===== src/rtl/verdict_collector.sv =====
// verdict_collector: queues every monitor cycle with an active output as a record and
// drains records as 64-bit word streams. Optional timestamp word: VERDICT_TIMESTAMP_EN.
module verdict_collector #(
  parameter int DEPTH = 8
) (
  input  logic        clk,
  input  logic        rst,
  input  logic        en,
  input  logic [63:0] output_0,
  input  logic [63:0] output_1,
  input  logic [63:0] output_2,
  input  logic        output_0_aktv,
  input  logic        output_1_aktv,
  input  logic        output_2_aktv,
  input  logic [63:0] tag,
  output logic [63:0] m_data,
  output logic        m_valid,
  input  logic        m_ready,
  output logic        m_last,
  output logic        overflow,
  output logic [15:0] drop_count
);
  localparam int AW = $clog2(DEPTH);
  localparam logic [AW:0] FULL_COUNT = (AW+1)'(DEPTH);

  localparam logic [1:0] ST_IDLE = 2'd0;
  localparam logic [1:0] ST_HDR  = 2'd1;
  localparam logic [1:0] ST_TS   = 2'd2;
  localparam logic [1:0] ST_VAL  = 2'd3;

  logic [63:0] tag_mem  [DEPTH];
  logic [2:0]  mask_mem [DEPTH];
  logic [63:0] val0_mem [DEPTH];
  logic [63:0] val1_mem [DEPTH];
  logic [63:0] val2_mem [DEPTH];
`ifdef VERDICT_TIMESTAMP_EN
  logic [63:0] ts_mem   [DEPTH];
  logic [63:0] ts_reg;
`endif

  logic [1:0]  state_reg, state_next;
  logic [1:0]  vidx_reg, vidx_next;
  logic [AW-1:0] head_reg, tail_reg;
  logic [AW:0] count_reg, count_next;
  logic        overflow_reg;
  logic [15:0] drop_reg;

  logic [2:0]  mask;
  logic [2:0]  head_mask;
  logic        cap_req;
  logic        full;
  logic        handshake;
  logic        push;
  logic        pop;
  logic        drop;
  logic [1:0]  first_idx;
  logic [1:0]  next_idx;
  logic        has_next;

  assign mask      = {output_2_aktv, output_1_aktv, output_0_aktv};
  assign cap_req   = en && (mask != 3'b000);
  assign head_mask = mask_mem[head_reg];
  assign full      = (count_reg == FULL_COUNT);
  assign handshake = m_valid && m_ready;

  // Lowest set mask bit overall, and lowest set bit above the value currently on the bus.
  always_comb begin
    first_idx = 2'd0;
    next_idx  = vidx_reg;
    has_next  = 1'b0;
    for (int k = 2; k >= 0; k--) begin
      if (head_mask[k]) begin
        first_idx = 2'(k);
        if (k > int'(vidx_reg)) begin
          next_idx = 2'(k);
          has_next = 1'b1;
        end
      end
    end
  end

  // A full FIFO still accepts a capture when the head record retires on the same edge.
  assign pop  = handshake && (state_reg == ST_VAL) && !has_next;
  assign push = cap_req && (!full || pop);
  assign drop = cap_req && full && !pop;

  always_comb begin
    count_next = count_reg;
    if (push && !pop) begin
      count_next = count_reg + (AW+1)'(1);
    end else if (!push && pop) begin
      count_next = count_reg - (AW+1)'(1);
    end
  end

  always_comb begin
    state_next = state_reg;
    vidx_next  = vidx_reg;
    case (state_reg)
      ST_IDLE: begin
        if (count_reg != '0 || push) begin
          state_next = ST_HDR;
        end
      end
      ST_HDR: begin
        if (handshake) begin
          vidx_next = first_idx;
`ifdef VERDICT_TIMESTAMP_EN
          state_next = ST_TS;
`else
          state_next = ST_VAL;
`endif
        end
      end
      ST_TS: begin
        if (handshake) begin
          state_next = ST_VAL;
        end
      end
      default: begin
        if (handshake) begin
          if (has_next) begin
            vidx_next = next_idx;
          end else if (count_next != '0) begin
            state_next = ST_HDR;
          end else begin
            state_next = ST_IDLE;
          end
        end
      end
    endcase
  end

  always_comb begin
    m_data = 64'd0;
    case (state_reg)
      ST_HDR: m_data = {tag_mem[head_reg][60:0], head_mask};
      ST_TS: begin
`ifdef VERDICT_TIMESTAMP_EN
        m_data = ts_mem[head_reg];
`else
        m_data = 64'd0;
`endif
      end
      ST_VAL: begin
        case (vidx_reg)
          2'd0:    m_data = val0_mem[head_reg];
          2'd1:    m_data = val1_mem[head_reg];
          default: m_data = val2_mem[head_reg];
        endcase
      end
      default: m_data = 64'd0;
    endcase
  end

  assign m_valid    = (state_reg != ST_IDLE);
  assign m_last     = (state_reg == ST_VAL) && !has_next;
  assign overflow   = overflow_reg;
  assign drop_count = drop_reg;

  always_ff @(posedge clk) begin
    if (push) begin
      tag_mem[tail_reg]  <= tag;
      mask_mem[tail_reg] <= mask;
      val0_mem[tail_reg] <= output_0;
      val1_mem[tail_reg] <= output_1;
      val2_mem[tail_reg] <= output_2;
`ifdef VERDICT_TIMESTAMP_EN
      ts_mem[tail_reg]   <= ts_reg;
`endif
    end
  end

  always_ff @(posedge clk) begin
    if (rst) begin
      state_reg    <= ST_IDLE;
      vidx_reg     <= 2'd0;
      head_reg     <= '0;
      tail_reg     <= '0;
      count_reg    <= '0;
      overflow_reg <= 1'b0;
      drop_reg     <= 16'd0;
    end else begin
      state_reg <= state_next;
      vidx_reg  <= vidx_next;
      count_reg <= count_next;
      if (push) begin
        tail_reg <= tail_reg + AW'(1);
      end
      if (pop) begin
        head_reg <= head_reg + AW'(1);
      end
      if (drop) begin
        overflow_reg <= 1'b1;
        if (drop_reg != 16'hFFFF) begin
          drop_reg <= drop_reg + 16'd1;
        end
      end
    end
  end

`ifdef VERDICT_TIMESTAMP_EN
  always_ff @(posedge clk) begin
    if (rst) begin
      ts_reg <= 64'd0;
    end else begin
      ts_reg <= ts_reg + 64'd1;
    end
  end
`endif

endmodule


===== config.mk =====
export PLATFORM = ihp-sg13g2
export DESIGN_NAME = verdict_collector
export DESIGN_NICKNAME = d
export VERILOG_FILES = /design/src/rtl/verdict_collector.sv
export SDC_FILE = /design/constraint.sdc
export NUM_CORES = 2
export LEC_CHECK = 0
export BUFFER_PORTS_ARGS = -buffer_cell sg13g2_buf_4
export CORE_MARGIN = 22
export CORE_UTILIZATION = 65
export CTS_CLUSTER_SIZE = 7
export DETAILED_ROUTE_END_ITERATION = 16
export GPL_TIMING_DRIVEN = 0
export HOLD_SLACK_MARGIN = 0.1
export PLACE_DENSITY_LB_ADDON = 0.3
export SLEW_MARGIN = 20
export SYNTH_ARGS = -nofsm -noshare
export SYNTH_HDL_FRONTEND = slang
export SYNTH_SLANG_ARGS = --single-unit

===== constraint.sdc =====
create_clock -name clk -period 4.55 [get_ports clk]
set_input_delay 0.91 -clock clk [delete_from_list [all_inputs] [get_ports clk]]
set_output_delay 0.91 -clock clk [all_outputs]
set_load 0.03 [all_outputs]

==> flow_metrics.env <==
export IMPL_outcome="finished, violations left"
export IMPL_violated_checks="fanout limit"
export IMPL_avgViaCountPerCell=6.82
export IMPL_final_min_clock_period_ns=4.48
export IMPL_min_period_over_period_pct=98.4
export IMPL_detail_route_wl_per_cell_um=44.7
export IMPL_place_gp_congestion=0.551
export IMPL_yosysUniqueCellTypes=32
export IMPL_clkLatencyLatePin_ns=0.45
export IMPL_top_level_ports=346
export IMPL_pwr_density_cell_nw_per_um2=253
export IMPL_path_max_fanout=8
export IMPL_cts_htree_levels=6
export IMPL_grt_antenna_before_repair=34
export IMPL_synth_area_per_cell_um2=23.0
export IMPL_post_place_cells=10581
export IMPL_slew_headroom_pct=69.6
export IMPL_max_slew_worst_pin_slew_ns=0.762
export IMPL_drc=0
export IMPL_totalPowerFinal_mw=55.8
export IMPL_post_route_cells_drive_above_1_share_pct=9.52
export IMPL_port_buffers=85
export IMPL_leakage_nw=5510
export IMPL_ctsLongestPathBuffers=4
export IMPL_cap_violations=0
export IMPL_critical_path_endpoint_type="output port"
export IMPL_root_buffer="sg13g2_buf_16"
export IMPL_fanout_violations=1
export IMPL_pin_count_of_the_biggest_net_entering_global_routing=17
export IMPL_final_max_slew_viol_count=0
export IMPL_global_route_overflow=0
export IMPL_synth_top_area_cell="sg13g2_dfrbpq_1"
export IMPL_grt_total_usage_pct=18.6
export IMPL_placement_rows=139
export IMPL_drt_pass1_iterations=5
export IMPL_finish_net_count=11224
export IMPL_first_global_vias=72752
export IMPL_tap_cell_count=0
export IMPL_drt_total_wl_um=492000
export IMPL_peakVddDrop_uv=5450
export IMPL_syn_inst=7886
export IMPL_clock_tree_from_tritoncts="done"
export IMPL_cell_types_with_the_largest_area_share_after_synthesis="sg13g2_dfrbpq_1 56%, sg13g2_mux4_1 11%, sg13g2_mux2_1 11%, sg13g2_o21ai_1 5.9%, sg13g2_nand2_1 4.5%"
export IMPL_finalSetupViolCount=0
export IMPL_drtAntennaViolNets=0
export IMPL_post_cts_repair_setup_buffers=0
export IMPL_worstPathArrival_ns=3.57
export IMPL_hold_ws_ns=0.282
export IMPL_critPathLaunchType="flip-flop"
export IMPL_fp_coreArea_um2=277000
export IMPL_dr_total_vias=74965
export IMPL_synthFlopType="sg13g2_dfrbpq_1"
export IMPL_post_synth_most_frequent_cells="2082 x sg13g2_dfrbpq_1, 1185 x sg13g2_o21ai_1, 1142 x sg13g2_mux2_1"
export IMPL_cts_num_sinks=2082
export IMPL_drt_iter0_drc=6989
export IMPL_die_y_um=572
export IMPL_post_synth_instance_area_um2=181000
export IMPL_post_route_util_pct=79.4
export IMPL_criticalPathCategory="flip-flop to output port"
export IMPL_die_x_um=572
export IMPL_timing_fmax_mhz=223
export IMPL_area_delta_synth_final_pct=21.5
export IMPL_grt_first_pass_wirelength_um=674000
export IMPL_setup_repair_after_global_routing_missed_its_margin="yes"
export IMPL_hold_viol=0
export IMPL_hold_buffers_post_cts=0
export IMPL_tritoncts_num_buffers=379
export IMPL_synthDominantCellAreaShare_pct=56.2
export IMPL_detailed_place_hpwl_um=376000
export IMPL_data_required_time_of_the_critical_path_ns=3.64
export IMPL_clk_transition_reported_paths_ns=0.02
export IMPL_timing_hold_worst_path_depth=2
export IMPL_skew_ns=0.0115
export IMPL_layout_top_registers="val0_mem: 512 flops, val1_mem: 512 flops, val2_mem: 512 flops"
export IMPL_number_of_warnings_reported_in_the_yosys_synthesis_log=1
export IMPL_stdcell_count=10991
export IMPL_synth_seq_area_share_pct=56.2
export IMPL_yosys_cell_count_top_type="sg13g2_dfrbpq_1"
export IMPL_worst_r2r_path_depth=18
export IMPL_design_die_area_um2=327000
export IMPL_postSynthRegisterBits=2082
export IMPL_min_delay_path_class="flip-flop to flip-flop"
export IMPL_floorplan_initialDensity_pct=65.4
[per-layer routing]
metal / vias up / track usage, % / wire (µm)
Metal1: 33835 / - / -
Metal2: 36043 / 42.9 / 222000
Metal3: 4869 / 28.0 / 205000
Metal4: 218 / 4.62 / 58700
Metal5: - / 0.667 / 5750
[power by group]
part | switching (mW) | internal, mW | total [mW]
clock network | 6.09 | 12.8 | 18.9
registers | 1.27 | 29.5 | 30.7
logic | 3.14 | 3.02 | 6.16
total | 10.5 | 45.3 | 55.8
[metrics by stage]
step / area (µm²) / setup TNS [ns] / worst slack [ns]
floorplan: 197000 / 0 / 1.96
global placement: 198000 / 0 / 0.340
detailed placement: 202000 / -22.82 / -0.761
CTS: 220000 / 0 / 0.00632
global route: 220000 / -0.0126 / -0.0126
finish: 220000 / 0 / 0.0726
[cell type report]
class | instances | area, µm²
inverter | 15 | 81.6
multi-input combinational | 4640 | 66400
fill | 9184 | 57000
timing repair buffer | 614 | 5430
clock inverter | 1 | 10.9
tie | 2082 | 15100
antenna | 9 | 49.0
buffer | 1147 | 13100
clock buffer | 401 | 18200
sequential | 2082 | 102000
[cells in the final DEF (no fill, tap or decap), types with 75 or more instances in the layout]
| master | Yosys | layout |
|---|---|---|
| sg13g2_a21oi_1 | 115 | 96 |
| sg13g2_buf_1 | 691 | 1138 |
| sg13g2_buf_16 | 58 | 459 |
| sg13g2_buf_2 | 180 | 208 |
| sg13g2_buf_4 | 160 | 292 |
| sg13g2_dfrbpq_1 | 2082 | 2081 |
| sg13g2_mux2_1 | 1142 | 1142 |
| sg13g2_mux4_1 | 544 | 544 |
| sg13g2_nand2_1 | 1115 | 1115 |
| sg13g2_nand2b_1 | 334 | 334 |
| sg13g2_nand3_1 | 75 | 75 |
| sg13g2_o21ai_1 | 1185 | 1185 |
| sg13g2_tiehi | 1 | 2082 |
[timing repair]
action / CTS / global route
setup endpoints to repair: 64 / 39
pin swaps: 23 / 16
resized for setup: 123 / 37
[critical path, cell delays in order (launching register included)]
cell,delay [ns]
sg13g2_dfrbpq_1,0.17
sg13g2_buf_4,0.10
sg13g2_buf_16,0.07
sg13g2_buf_2,0.19
sg13g2_buf_2,0.21
sg13g2_buf_4,0.23
sg13g2_buf_2,0.17
sg13g2_buf_4,0.20
sg13g2_buf_4,0.18
sg13g2_buf_4,0.22
sg13g2_mux4_1,0.19
sg13g2_mux4_1,0.33
sg13g2_o21ai_1,0.52
sg13g2_a21oi_2,0.18
sg13g2_buf_4,0.13
[path summary, 6_finish.rpt]
path                            slack (ns)         endpoint            start
worst max register to register        1.11   tag_mem[1][59]        flip-flop
worst min-delay path                  0.28  val2_mem[4][41]  val2_mem[4][41]
worst max-delay path                  0.07       m_data[29]        flip-flop
worst min register to register        0.28  val2_mem[4][41]  val2_mem[4][41]
[cells by family (layout without fill, tap and decap cells)]
logic type	Yosys count	count (layout)	share of synthesized area [%]
compound gates	1317	1317	6.62
xor+xnor	6	6	0.0480
other cells	1	2091	0.00400
mux	1686	1686	22.8
simple gates	1631	1631	7.05
flops	2082	2082	56.2
buf+inv	1163	2178	7.21
No activity file was read; power rests on OpenSTA's default activity.
